## config.mk

```make
export PLATFORM = asap7
export DESIGN_NAME = apb_split_bridge
export DESIGN_NICKNAME = d
export VERILOG_FILES = /design/src/rtl/apb_split_bridge.sv
export SDC_FILE = /design/constraint.sdc
export NUM_CORES = 1
export LEC_CHECK = 0
export BUFFER_PORTS_ARGS = -buffer_cell BUFx2_ASAP7_75t_R
export CORE_MARGIN = 0.75
export CORE_UTILIZATION = 35
export CORNER = WC
export CTS_BUF_LIST = BUFx4_ASAP7_75t_R
export DETAILED_ROUTE_END_ITERATION = 12
export GPL_TIMING_DRIVEN = 0
export PLACE_DENSITY_LB_ADDON = 0.3
export SLEW_MARGIN = 5
export SYNTH_ARGS = -nofsm -noshare
export SYNTH_HDL_FRONTEND = slang
export SYNTH_SLANG_ARGS = --single-unit
```

## constraint.sdc

```tcl
# times in ps, capacitances in fF
create_clock -name clk -period 370 [get_ports clk]
set_input_delay 0 -clock clk [delete_from_list [all_inputs] [get_ports clk]]
set_output_delay 0 -clock clk [all_outputs]
set_load 0.5 [all_outputs]
```

## src/rtl/apb_split_bridge.sv

```systemverilog
// Registered APB bridge: one upstream completer fanned out to G_NUM_PORTS requesters.
// Optional ACCESS-phase timeout enabled by defining APB_SPLIT_BRIDGE_TIMEOUT_EN.
module apb_split_bridge #(
  parameter int G_REGWIDTH   = 32,
  parameter int G_ADDR_WIDTH = 32,
  parameter int G_NUM_PORTS  = 4,
  parameter int G_PORT_LSB   = 12,
  parameter int G_TIMEOUT    = 256
) (
  input  logic                              clk,
  input  logic                              rst,
  input  logic                              s_apb_psel,
  input  logic                              s_apb_penable,
  input  logic                              s_apb_pwrite,
  input  logic [2:0]                        s_apb_pprot,
  input  logic [G_ADDR_WIDTH-1:0]           s_apb_paddr,
  input  logic [G_REGWIDTH-1:0]             s_apb_pwdata,
  input  logic [G_REGWIDTH/8-1:0]           s_apb_pstrb,
  output logic                              s_apb_pready,
  output logic [G_REGWIDTH-1:0]             s_apb_prdata,
  output logic                              s_apb_pslverr,
  output logic [G_NUM_PORTS-1:0]            m_apb_psel,
  output logic                              m_apb_penable,
  output logic                              m_apb_pwrite,
  output logic [2:0]                        m_apb_pprot,
  output logic [G_ADDR_WIDTH-1:0]           m_apb_paddr,
  output logic [G_REGWIDTH-1:0]             m_apb_pwdata,
  output logic [G_REGWIDTH/8-1:0]           m_apb_pstrb,
  input  logic [G_NUM_PORTS-1:0]            m_apb_pready,
  input  logic [G_NUM_PORTS*G_REGWIDTH-1:0] m_apb_prdata,
  input  logic [G_NUM_PORTS-1:0]            m_apb_pslverr
);

  localparam int PW = (G_NUM_PORTS > 1) ? $clog2(G_NUM_PORTS) : 1;
  localparam int SW = G_REGWIDTH / 8;

  typedef enum logic [1:0] {
    IDLE,
    SETUP,
    ACCESS,
    RESP
  } state_t;

  state_t                    state_q;
  logic                      s_pready_q;
  logic [G_REGWIDTH-1:0]     s_prdata_q;
  logic                      s_pslverr_q;
  logic [G_NUM_PORTS-1:0]    m_psel_q;
  logic                      m_penable_q;
  logic                      m_pwrite_q;
  logic [2:0]                m_pprot_q;
  logic [G_ADDR_WIDTH-1:0]   m_paddr_q;
  logic [G_REGWIDTH-1:0]     m_pwdata_q;
  logic [SW-1:0]             m_pstrb_q;

  logic [PW-1:0]             up_idx;
  logic                      up_hit;
  logic [G_NUM_PORTS-1:0]    up_sel_d;
  logic                      dn_ready;
  logic                      dn_err;
  logic [G_REGWIDTH-1:0]     dn_rdata;

`ifdef APB_SPLIT_BRIDGE_TIMEOUT_EN
  logic [15:0]               cnt_q;
  logic [15:0]               cnt_d;

  assign cnt_d = cnt_q + 16'd1;
`endif

  // Only the selected port's response is ever looked at.
  always_comb begin
    up_idx   = s_apb_paddr[G_PORT_LSB +: PW];
    up_hit   = ({1'b0, up_idx} < (PW+1)'(G_NUM_PORTS));
    up_sel_d = '0;
    dn_rdata = '0;
    for (int i = 0; i < G_NUM_PORTS; i++) begin
      up_sel_d[i] = (up_idx == PW'(i));
      dn_rdata    = dn_rdata
                  | (m_apb_prdata[i*G_REGWIDTH +: G_REGWIDTH]
                  & {G_REGWIDTH{m_psel_q[i]}});
    end
    dn_ready = |(m_psel_q & m_apb_pready);
    dn_err   = |(m_psel_q & m_apb_pslverr);
  end

  always_ff @(posedge clk) begin
    if (rst) begin
      state_q     <= IDLE;
      s_pready_q  <= 1'b0;
      s_prdata_q  <= '0;
      s_pslverr_q <= 1'b0;
      m_psel_q    <= '0;
      m_penable_q <= 1'b0;
      m_pwrite_q  <= 1'b0;
      m_pprot_q   <= '0;
      m_paddr_q   <= '0;
      m_pwdata_q  <= '0;
      m_pstrb_q   <= '0;
`ifdef APB_SPLIT_BRIDGE_TIMEOUT_EN
      cnt_q       <= '0;
`endif
    end else begin
      unique case (state_q)
        IDLE: begin
          if (s_apb_psel && s_apb_penable) begin
            if (up_hit) begin
              state_q    <= SETUP;
              m_psel_q   <= up_sel_d;
              m_pwrite_q <= s_apb_pwrite;
              m_pprot_q  <= s_apb_pprot;
              m_paddr_q  <= s_apb_paddr;
              m_pwdata_q <= s_apb_pwdata;
              m_pstrb_q  <= s_apb_pstrb;
`ifdef APB_SPLIT_BRIDGE_TIMEOUT_EN
              cnt_q      <= '0;
`endif
            end else begin
              // Unmapped port: answer locally, nothing goes downstream.
              state_q     <= RESP;
              s_pready_q  <= 1'b1;
              s_prdata_q  <= '0;
              s_pslverr_q <= 1'b1;
            end
          end
        end
        SETUP: begin
          state_q     <= ACCESS;
          m_penable_q <= 1'b1;
        end
        ACCESS: begin
          if (dn_ready) begin
            state_q     <= RESP;
            m_psel_q    <= '0;
            m_penable_q <= 1'b0;
            s_pready_q  <= 1'b1;
            s_prdata_q  <= dn_rdata;
            s_pslverr_q <= dn_err;
          end
`ifdef APB_SPLIT_BRIDGE_TIMEOUT_EN
          else begin
            cnt_q <= cnt_d;
            if (cnt_d == 16'(G_TIMEOUT)) begin
              state_q     <= RESP;
              m_psel_q    <= '0;
              m_penable_q <= 1'b0;
              s_pready_q  <= 1'b1;
              s_prdata_q  <= '0;
              s_pslverr_q <= 1'b1;
            end
          end
`endif
        end
        RESP: begin
          state_q     <= IDLE;
          s_pready_q  <= 1'b0;
          s_prdata_q  <= '0;
          s_pslverr_q <= 1'b0;
        end
        default: state_q <= IDLE;
      endcase
    end
  end

  assign s_apb_pready  = s_pready_q;
  assign s_apb_prdata  = s_prdata_q;
  assign s_apb_pslverr = s_pslverr_q;
  assign m_apb_psel    = m_psel_q;
  assign m_apb_penable = m_penable_q;
  assign m_apb_pwrite  = m_pwrite_q;
  assign m_apb_pprot   = m_pprot_q;
  assign m_apb_paddr   = m_paddr_q;
  assign m_apb_pwdata  = m_pwdata_q;
  assign m_apb_pstrb   = m_pstrb_q;

endmodule

```

### Yosys cells after proc, flatten, opt, wreduce, memory -nomap -nowiden

Cells that the tools add are included.

* register bits: 113
* word-level logic and storage cells: 55
* input bits: 212
* output and inout port bits: 111

* multiplexer cells: 14
* bitwise operators: 9
* equal/unequal tests: 8
* reductions and logical operators: 13

Operators by type and width (number)
* AND 32 bit: 4
* OR 32 bit: 3
* case mux 32 bit (2 select lines): 1
* two-way mux 32 bit: 1
* AND 4 bit: 2
* equality test 2 bit (second input constant): 4
* two-way mux 4 bit: 2
* case mux 2 bit (4 select lines): 1
* case mux 4 bit (2 select lines): 1
* AND reduction 2 bit: 4
* OR reduction 4 bit: 2
* case mux 1 bit (2 select lines): 3
* nonzero test 2 bit: 3
* equality test 2 x 1 -> 1 bit (second input constant): 2
* zero test 2 bit: 2
* two-way mux 2 bit: 2
* != test 2 bit (second input constant): 2
* two-way mux 1 bit: 3
* AND reduction 3 bit: 1
* logical AND 1 bit: 1

### Logic depth before layout (Yosys ltp)

Gate-level depths: netlist (run 1).

* depth in word-level cells: 6
* depth in mapped cells: 7
* depth with buffers taken out: 5

### Least setup slack after synthesis (run 1)

OpenSTA, ideal clock, no wires.

* kind: reg-to-reg
* start point: reg state_q[0]
* end point: reg m_psel_q[2] (netlist: m_apb_psel[2])
* path buffers: 2
* arrival time: 317.4 ps
* stages on the path, launching flop included: 7
* data required time: 340.0 ps
* setup time: 30.0 ps
* setup slack: 22.6 ps
* clock period less this slack: 347.4 ps
* cell sequence: DFFHQNx1 > AND3x4 > BUFx12f > BUFx12f > NOR2x1 > OR5x1 > OAI21x1

* longest elaborated chain between the ends: 3
* elaborated cells between the ends (all ways): 7
* classes of those cells: eq/ne: 3; mux: 1; reduce/logical: 3

Ends and longest elaborated chain
* from (decl): line 44 `state_t state_q;`
* from (signal assigned): line 88 `state_q <= IDLE;`
* from (signal assigned): line 107 `state_q <= SETUP;`
* from (signal assigned): line 119 `state_q <= RESP;`
* equality test 2 bit or zero test 2 bit (tied branches): line 103 `unique case (state_q)`
* != test 2 bit (no line) or nonzero test 2 bit (tied branches)
* AND reduction 3 bit (no line)
* to (signal assigned): line 108 `m_psel_q <= up_sel_d;`
* to (decl): line 48 `logic [G_NUM_PORTS-1:0] m_psel_q;`

Several ways; a longest one is shown, not always the timed one.
A chain may end at the register's enable or synchronous reset.

### Worst setup path in the final report (run 1)

* start point: reg state_q[1]
* end point: reg m_pwdata_q[16] (netlist: m_apb_pwdata[16])

* longest elaborated chain between the ends: 2

Ends and longest elaborated chain
* zero test 2 bit: line 103
* AND reduction 2 bit (no line)
* to (signal assigned): line 112 `m_pwdata_q <= s_apb_pwdata;`
* to (decl): line 53 `logic [G_REGWIDTH-1:0] m_pwdata_q;`

No other way between the ends.

==> qor_table.md, run 1 <==
| Item | This run |
|---|---|
| Count of warnings emitted by yosys | 1 |
| Origin of the worst min-delay path | s_apb_paddr[12] |
| FF/Latch Area | 33.0 um^2 |
| # nets final | 1548 |
| Count of final hold-check violations | 0 |
| Cell area after technology mapping | 85.6 um^2 |
| Post-DP HPWL | 1870 um |
| Via density | 6.08 |
| Synth cell types | 25 |
| Worst R2R Start | state_q[1] |
| Part of the total power dissipated in the clock network | 29.9% |
| Height of the chip | 17.1 um |
| Number of buffers created by CTS | 17 |
| Most frequent cells in the layout | BUFx2 (708), DFFHQNx1 (113), INVx1 (110), AO21x1 (74), OA211x2 (72) |
| Critical Path RT | 475 ps |
| Run status | finished clean |
| Setup_tns | 0 ps |
| Cell Chain, Critical Path | BUFx3, BUFx2, BUFx2, AO21x1, OA211x2, BUFx3 |
| Slew @ Worst Pin | 67.8 ps |
| Period Utilization, post-route | 98.6% |
| Die boundary width | 17.1 um |
| Area added between synthesis and finish | 61.5% |
| Aggregate global routing overflow | 0 |
| Skew-Pair Late Insertion Delay | 109 ps |
| Setup repair after global routing missed its margin | yes |
| Proportion of layout cells with a drive suffix above 1 | 69.5% |
| Mapped Nets | 909 |
| Element type at the critical path end | register |
| Crit path largest cell delay | 91 ps |
| Gate Count Post-Synth | 697 |
| Setup Viol. Count Final | 0 |
| Total Routing Usage GR | 10.5% |
| Max-capacitance violation count | 0 |
| Total wirelength of the detailed-routed design | 2690 um |
| Flip-flop and latch count after synthesis | 113 |
| Cell area after placement | 112 um^2 |
| Net switching share of the total power | 28.9% |
| Internal power contribution | 0.519 mW |
| Clock edge transition at the registers on the reported setup and hold paths | 37 ps |
| CTS tree | built |
| Largest fanout on the critical path | 10 |
| Number of buffers on the longest clock path | 2 |
| Global-route wire length before repair | 3970 um |
| I/O pin total | 323 |
| Full die area | 294 um^2 |
| Layout fillers | 1259 |
| Crit path from | state_q[1] |
| Switching power | 0.212 mW |
| Leak | 2070 nW |
| Input/output buffers | 321 |
| Setup Crit Path Kind | register to register |
| Diode count | 0 |
| Maximum vdd ir drop | 0.00251 V |
| Relative slew slack | 78.8% |
| Vias in the first global route | 8502 |
| Vias after detailed routing | 8895 |
| Final-layout worst hold slack | 5.35 ps |
| Effective utilization at floorplan | 35.6% |
| Setup Skew | 8.69 ps |
| Drt drc | 0 |
| Post-layout instance area | 138 um^2 |
| Critical-path top delay cell | DFFHQNx1 |
| CP startpoint kind | register |
| H-tree depth | 4 |
| Hold Crit Class | input port to register |
| Maximum number of pins on one net before global-route repair | 17 |
| Post-route antenna net violation count | 0 |
| Sequential cell fraction of total power | 42.5% |
| Data arrival time at the worst-slack endpoint | 470 ps |
| Top achievable clock speed | 2740 MHz |
| Sinks on Clock Net | 113 |
| Pins Over Slew Limit | 0 |
| Sequential-to-total area share from yosys stat | 38.5% |
| Clock period minus final worst setup slack | 365 ps |
| Synthesized area per cell | 0.123 um^2 |
| Iter 0 DRT Violations | 100 |
| Power after layout | 0.733 mW |
| Power per cell area | 5300 nW/um^2 |
| Area used by multi-input combinational logic | 36.5 um^2 |
| Total core area | 240 um^2 |
| Most common cell after layout, fill and taps aside | BUFx2 |
| Initial DRT Pass Iterations | 2 |
| Drt wl/cell | 1.84 um |
| Clock root buffer master | BUFx4 |
| Relative contribution of combinational cells to total power | 27.6% |
| Final RePlAce weighted congestion | 0.571 |
| Floorplan row count | 57 |
[flip-flops by register name, indices dropped and copies added, names as in the netlist]
name / flops
s_apb_pslverr: 1
s_apb_prdata: 32
s_apb_pready: 1
m_apb_pwrite: 1
m_apb_pstrb: 4
state_q: 2
m_apb_psel: 4
m_apb_penable: 1
m_apb_paddr: 32
m_apb_pprot: 3
m_apb_pwdata: 32
[metrics by stage]
stage               std cells  setup slack (ps)  utilization (%)
CTS                      1405              2.50             55.8
floorplan                 697              22.6                -
detailed placement       1132             -22.5             46.8
finish                   1463              5.21             57.6
global placement         1132             -24.2             46.8
global route             1463             -3.80             57.6
[logic make-up after synthesis]
| group | share of synthesized area, % |
|---|---|
| buf+inv | 19.0 |
| flops | 38.5 |
| simple gates | 5.69 |
| compound gates | 36.8 |
[critical path, delay by kind of cell (launching register included)]
kind	cells	cell delay, ps
AOI/OAI and AO/OA	2	95
DFF	1	91
buffers and inverters	4	172
[cell type report]
class	count	area share, %
tap	114	2.40
sequential	113	23.8
buffer	127	8.06
clock inverter	15	1.58
inverter	116	3.73
clock buffer	17	1.25
timing repair buffer	620	32.8
multi-input combinational	341	26.4
[worst paths after layout]
kind,slack (ps),depth (start not counted),endpoint
setup reg to reg,5,6,m_apb_pwdata[16]
setup / recovery,5,6,m_apb_pwdata[16]
hold / removal,5,6,m_apb_psel[0]
hold reg to reg,108,2,m_apb_psel[0]
[what timing repair did]
item                                    4_1_cts  5_1_grt
pin swaps                                     1        2
gates resized for setup                       1        3
cloned                                        0        1
endpoints found under the hold margin       111       25
setup buffers                                 5        8
endpoints found under the setup margin      101       65
hold buffers                                236       49
[per-layer routing]
layer / part of all wire [%] / track usage, % / wire length (um) / up-vias
M1: - / - / - / 3582
M2: 35 / 21.7 / 941 / 4424
M3: 47 / 21.0 / 1260 / 668
M4: 11 / 4.09 / 309 / 219
M5: 6.5 / 4.60 / 174 / 2
M6: 0 / 0 / 0 / 0
M7: 0 / 0 / 0 / -
[power groups by stage]
stage	clock network (mW)	registers, mW	logic [mW]
floorplan	0	0.323	0.100
detailed placement	0	0.323	0.158
finish	0.219	0.312	0.203
global route	0.232	0.312	0.212
global placement	0	0.323	0.157
CTS	0.222	0.312	0.192
[synthesized netlist by cell type]
library cell	number	area share (%)
OA211x2	72	9.8
BUFx3	18	1.8
AO21x1	74	7.6
DFFHQNx1	113	38
OA21x2	70	8.3
OR5x1	2	0.27
BUFx12f	5	1.5
NAND2x1	3	0.31
OA31x2	1	0.26
OR2x2	2	0.20
BUFx2	95	8.1
AO22x1	66	10
NOR2x1	37	3.8
AND3x1	1	0.10
OR3x1	2	0.20
AND2x2	3	0.31
BUFx4f	1	0.14
AO22x2	2	0.34
AND5x1	2	0.27
AO21x2	1	0.12
BUFx6f	8	1.4
INVx2	6	0.41
AND3x4	1	0.24
INVx1	110	5.6
OAI21x1	2	0.27
No activity file was read; power rests on OpenSTA's default activity.
==> run 2, diff against run 1 <==
CORE_UTILIZATION = 49   (was 35)
==> run 2 against run 1 <==
Clock-buffer cell count up 1. Setup slack worse by 1.2 ps. Via count up 5.6%. Critical path depth unchanged. Register-to-register slack about the same. Wire length up 6.4%. Largest power group unchanged.
==> qor_table.md, run 2 (same netlist as run 1, synthesis figures left out) <==
| Item | This run |
|---|---|
| Run status | finished clean |
| Skew-Pair Late Insertion Delay | 106 ps |
| Leak | 2060 nW |
| Hold Crit Class | input port to register |
| Diode count | 0 |
| Top achievable clock speed | 2730 MHz |
| Maximum number of pins on one net before global-route repair | 17 |
| Iter 0 DRT Violations | 112 |
| Effective utilization at floorplan | 50.1% |
| Post-DP HPWL | 1790 um |
| Input/output buffers | 321 |
| Via density | 6.50 |
| Sinks on Clock Net | 113 |
| Aggregate global routing overflow | 0 |
| Most common cell after layout, fill and taps aside | BUFx2 |
| Number of buffers created by CTS | 17 |
| Setup Crit Path Kind | register to register |
| CTS tree | built |
| # nets final | 1548 |
| Sequential cell fraction of total power | 44.4% |
| Proportion of layout cells with a drive suffix above 1 | 69.5% |
| Part of the total power dissipated in the clock network | 26.3% |
| I/O pin total | 323 |
| Vias in the first global route | 8757 |
| Vias after detailed routing | 9390 |
| Clock period minus final worst setup slack | 366 ps |
| Cell Chain, Critical Path | BUFx3, BUFx2, BUFx3, AO21x1, OA211x2, BUFx2 |
| Final core utilization | 80.0% |
| Clock root buffer master | BUFx4 |
| Pins Over Slew Limit | 0 |
| Slew @ Worst Pin | 75.6 ps |
| CP startpoint kind | register |
| Data arrival time at the worst-slack endpoint | 470 ps |
| Switching power | 0.189 mW |
| Number of buffer and inverter instances along the worst setup path | 4 |
| Die boundary width | 14.7 um |
| Full die area | 217 um^2 |
| Setup repair after global routing missed its margin | yes |
| H-tree depth | 4 |
| Number of buffers on the longest clock path | 2 |
| Largest fanout on the critical path | 10 |
| Max-capacitance violation count | 0 |
| Wire length on M4 | 435 um |
| Maximum vdd ir drop | 0.00215 V |
| Net switching share of the total power | 26.9% |
| Critical Path RT | 474 ps |
| Routed length on M3 | 1370 um |
| Relative contribution of combinational cells to total power | 29.2% |
| Setup Skew | 6.64 ps |
| Setup Viol. Count Final | 0 |
| Post-route antenna net violation count | 0 |
| Crit path largest cell delay | 92 ps |
| Total core area | 171 um^2 |
| Initial DRT Pass Iterations | 4 |
| Element type at the critical path end | register |
| Most frequent cells in the layout | BUFx2 (706), DFFHQNx1 (113), INVx1 (110), AO21x1 (74), OA211x2 (72) |
| Power per cell area | 5150 nW/um^2 |
| Total Routing Usage GR | 14.9% |
| Total wirelength of the detailed-routed design | 2860 um |
| Internal power contribution | 0.512 mW |
| M2 layer wirelength in the final routing | 858 um |
| Count of final hold-check violations | 0 |
| Clock edge transition at the registers on the reported setup and hold paths | 31 ps |
| Place WS | -17.4 ps |
| Final RePlAce weighted congestion | 0.581 |
| Setup ws final | 3.98 ps |
| Critical-path top delay cell | DFFHQNx1 |
| Floorplan row count | 48 |
| Period Utilization, post-route | 98.9% |
| Drt drc | 0 |
| Relative slew slack | 76.4% |
| Global-route wire length before repair | 4070 um |
| Drt wl/cell | 1.98 um |
| Area added between synthesis and finish | 59.6% |
| Dominant delay contributor by cell family on the critical path | buffers and inverters |
| Height of the chip | 14.7 um |
## run 2: repair_timing
item / 4_1_cts / 5_1_grt
cloned: 0 / 0
pin swaps: 2 / 3
hold endpoints to repair: 111 / 27
hold buffers: 231 / 53
gates resized for setup: 1 / 7
setup endpoints to repair: 100 / 79
setup buffers: 7 / 8
## run 2: power groups by stage
stage	registers, mW	logic (mW)	clock network [mW]
after floorplan	0.323	0.100	0
after global placement	0.323	0.156	0
after detailed placement	0.323	0.157	0
after CTS	0.312	0.191	0.186
after global routing	0.313	0.214	0.196
final	0.313	0.206	0.185
## run 2: final cells by class
type	count	area (um^2)
buffer	127	11.2
clock buffer	18	1.84
clock inverter	13	0.889
fill	735	34.2
inverter	116	5.16
multi-input combinational	341	36.5
sequential	113	33.0
tap	96	2.80
timing repair buffer	620	45.3
## run 2: worst paths after layout
check / from / end / slack (ps) / cells past startpoint
max: state_q[1] / m_apb_pwdata[10] / 4 / 6
min reg2reg: m_apb_psel[0] / m_apb_psel[0] / 107 / 2
max reg2reg: state_q[1] / m_apb_pwdata[10] / 4 / 6
min: s_apb_paddr[13] / m_apb_psel[0] / 10 / 6
## run 2: worst register-to-register path: cells and delay by family, from the launching register on
kind	cells	stage delay, ps
AO/OA/AOI/OAI	2	95
buffers and inverters	4	177
flip-flops	1	92
## run 2: metal layers
layer | part of all wire, % | track usage (%)
M2 | 30 | 30.1
M3 | 48 | 30.6
M4 | 15 | 6.01
M5 | 7.0 | 5.79
M6 | 0 | 0
M7 | 0 | 0
## run 2: metrics by stage
step / hold WS, ps / std cells / total power, mW / instance area [um^2] / setup TNS (ps)
6_report: 9.89 / 1444 / 0.703 / 137 / 0
3_3_place_gp: 50.5 / 1114 / 0.479 / 112 / -1290
5_1_grt: 2.01 / 1444 / 0.723 / 137 / -19.9
4_1_cts: -10.6 / 1383 / 0.690 / 132 / 0
3_5_place_dp: 50.4 / 1114 / 0.480 / 112 / -1179
2_1_floorplan: 19.1 / 697 / 0.423 / 85.6 / 0
==> run 3, diff against run 2 <==
CORE_UTILIZATION = 53   (was 49)
clock period = 426 ps   (was 370 ps; I/O delays follow)
==> run 3 against run 2 <==
Cell count decreased by 2.8%. Highest routed layer unchanged. Total power is 14% lower. Register-to-register slack improved by 11 ps. Critical endpoint is now m_apb_psel[0]. Largest cell class unchanged. Clock-buffer cell count unchanged. Largest power group unchanged. Combinational power down 17%. Worst hold slack gained 5.3 ps. Setup slack better by 11 ps.
==> qor_table.md, run 3 (same netlist as run 1, synthesis figures left out) <==
| Item | This run |
|---|---|
| Depth of the worst register-to-register path | 8 |
| Proportion of layout cells with a drive suffix above 1 | 68.6% |
| Number of buffers on the longest clock path | 2 |
| Element type at the critical path end | register |
| Vias after detailed routing | 9199 |
| Critical-path top delay cell | DFFHQNx1 |
| Number of buffer and inverter instances along the worst setup path | 4 |
| Maximum number of pins on one net before global-route repair | 17 |
| Iter 0 DRT Violations | 187 |
| Total Routing Usage GR | 16.3% |
| Worst hold path stage count | 5 |
| Initial DRT Pass Iterations | 4 |
| Aggregate global routing overflow | 0 |
| Largest fanout on the critical path | 10 |
| Most frequent cells in the layout | BUFx2 (679), DFFHQNx1 (113), INVx1 (110), AO21x1 (74), OA211x2 (72) |
| Total core area | 158 um^2 |
| Skew-Pair Late Insertion Delay | 108 ps |
| CTS tree | built |
| Post-route antenna net violation count | 0 |
| WHS Endpoint | m_apb_pwdata[19] |
| Endpoint of the lowest-slack register-to-register path | m_apb_psel[0] |
| Power per cell area | 4510 nW/um^2 |
| Period Utilization, post-route | 96.4% |
| Leak | 2020 nW |
| Clock edge transition at the registers on the reported setup and hold paths | 33 ps |
| Setup repair after global routing missed its margin | no |
| Diode count | 0 |
| Setup_tns | 0 ps |
| Slew @ Worst Pin | 131 ps |
| # nets final | 1512 |
| Setup Skew | 7.59 ps |
| Max-capacitance violation count | 0 |
| Hold Crit Class | input port to register |
| Most common cell after layout, fill and taps aside | BUFx2 |
| Final-layout worst hold slack | 15.1 ps |
| Critical Path RT | 512 ps |
| Drt wl/cell | 2.00 um |
| H-tree depth | 4 |
| Full die area | 202 um^2 |
| Relative slew slack | 59.1% |
| Maximum vdd ir drop | 0.00218 V |
| Number of buffers created by CTS | 17 |
| Register-to-register setup slack | 15 ps |
| Height of the chip | 14.2 um |
| CP startpoint kind | register |
| Total wirelength of the detailed-routed design | 2810 um |
| Post-DP HPWL | 1790 um |
| Data arrival time at the worst-slack endpoint | 497 ps |
| Top achievable clock speed | 2440 MHz |
| Worst R2R Start | state_q[0] |
| Input/output buffers | 321 |
| Layout fillers | 615 |
| Floorplan row count | 46 |
| Final RePlAce weighted congestion | 0.583 |
| Run status | finished clean |
| Via density | 6.55 |
| Pins Over Slew Limit | 0 |
| Area added between synthesis and finish | 56.1% |
| Count of final hold-check violations | 0 |
| Drt drc | 0 |
| Sinks on Clock Net | 113 |
| Global-route wire length before repair | 4110 um |
| Count of instances resized after the clock tree is built | 0 |
| Setup Crit Path Kind | register to register |
| Cell Chain, Critical Path | AND3x4, BUFx12f, BUFx12f, NOR2x1, OR5x1, BUFx2, OAI21x1, BUFx2 |
| Clock period minus final worst setup slack | 411 ps |
| Clock root buffer master | BUFx4 |
| Effective utilization at floorplan | 54.3% |
| Die boundary width | 14.2 um |
| Origin of the worst min-delay path | s_apb_pwdata[19] |
| Crit path largest cell delay | 108 ps |
| Setup Viol. Count Final | 0 |
| Dominant delay contributor by cell family on the critical path | simple AND/OR/NAND/NOR gates |
| Vias in the first global route | 8756 |
| I/O pin total | 323 |
-- run 3: routing by layer --
layer  up-vias  GRT usage (%)  wire length, um
M2        4593           32.9              844
M5           0           5.91              187
M1        3509              -                -
M3         874           34.0             1360
M4         223           6.16              413
M6           0              0                0
M7           -              0                0
-- run 3: timing repair --
action | 4_1_cts | 5_1_grt
setup buffers | 0 | 5
hold endpoints to repair | 111 | 10
endpoints found under the setup margin | 0 | 2
hold buffers | 230 | 28
-- run 3: through the flow --
step / instances / instance area (um^2) / util (%) / setup slack [ps] / power, mW
after floorplan: 697 / 85.6 / - / 78.6 / 0.367
after global placement: 1110 / 112 / 70.9 / 37.1 / 0.416
after detailed placement: 1110 / 112 / 70.9 / 37.7 / 0.417
after CTS: 1371 / 131 / 83.2 / 6.18 / 0.595
after global routing: 1404 / 134 / 84.8 / 5.31 / 0.619
final: 1404 / 134 / 84.8 / 15.3 / 0.603
-- run 3: power by group --
| part | switching [mW] | internal (mW) |
|---|---|---|
| combinational | 0.0641 | 0.104 |
| sequential | 0.00483 | 0.267 |
| clock | 0.0935 | 0.0671 |
| total | 0.162 | 0.438 |
-- run 3: worst max-delay path by stage --
stage	from	endpoint	depth (start not counted)
3_5_place_dp	state_q[0]	m_apb_pwdata[30]	5
4_1_cts	state_q[0]	m_apb_psel[0]	8
2_1_floorplan	state_q[0]	m_apb_psel[2]	6
3_3_place_gp	state_q[0]	m_apb_pwdata[26]	5
5_1_grt	state_q[0]	m_apb_psel[0]	8
6_report	state_q[0]	m_apb_psel[0]	8
-- run 3: tightest hold or removal path, cell delays in order --
cell and delay, ps:
BUFx2 19, BUFx2 23, BUFx2 23, OA211x2 35
BUFx3 23
-- run 3: layout make-up --
class	instances	area, um^2	share of cell area, %
clock buffers	18	1.84	1.38
inverters	116	5.16	3.86
repair buffers	584	42.6	31.9
flip-flops and latches	113	33.0	24.7
well taps	92	2.68	2.01
clock inverters	13	0.889	0.666
plain buffers	127	11.1	8.31
multi-input cells	341	36.4	27.2
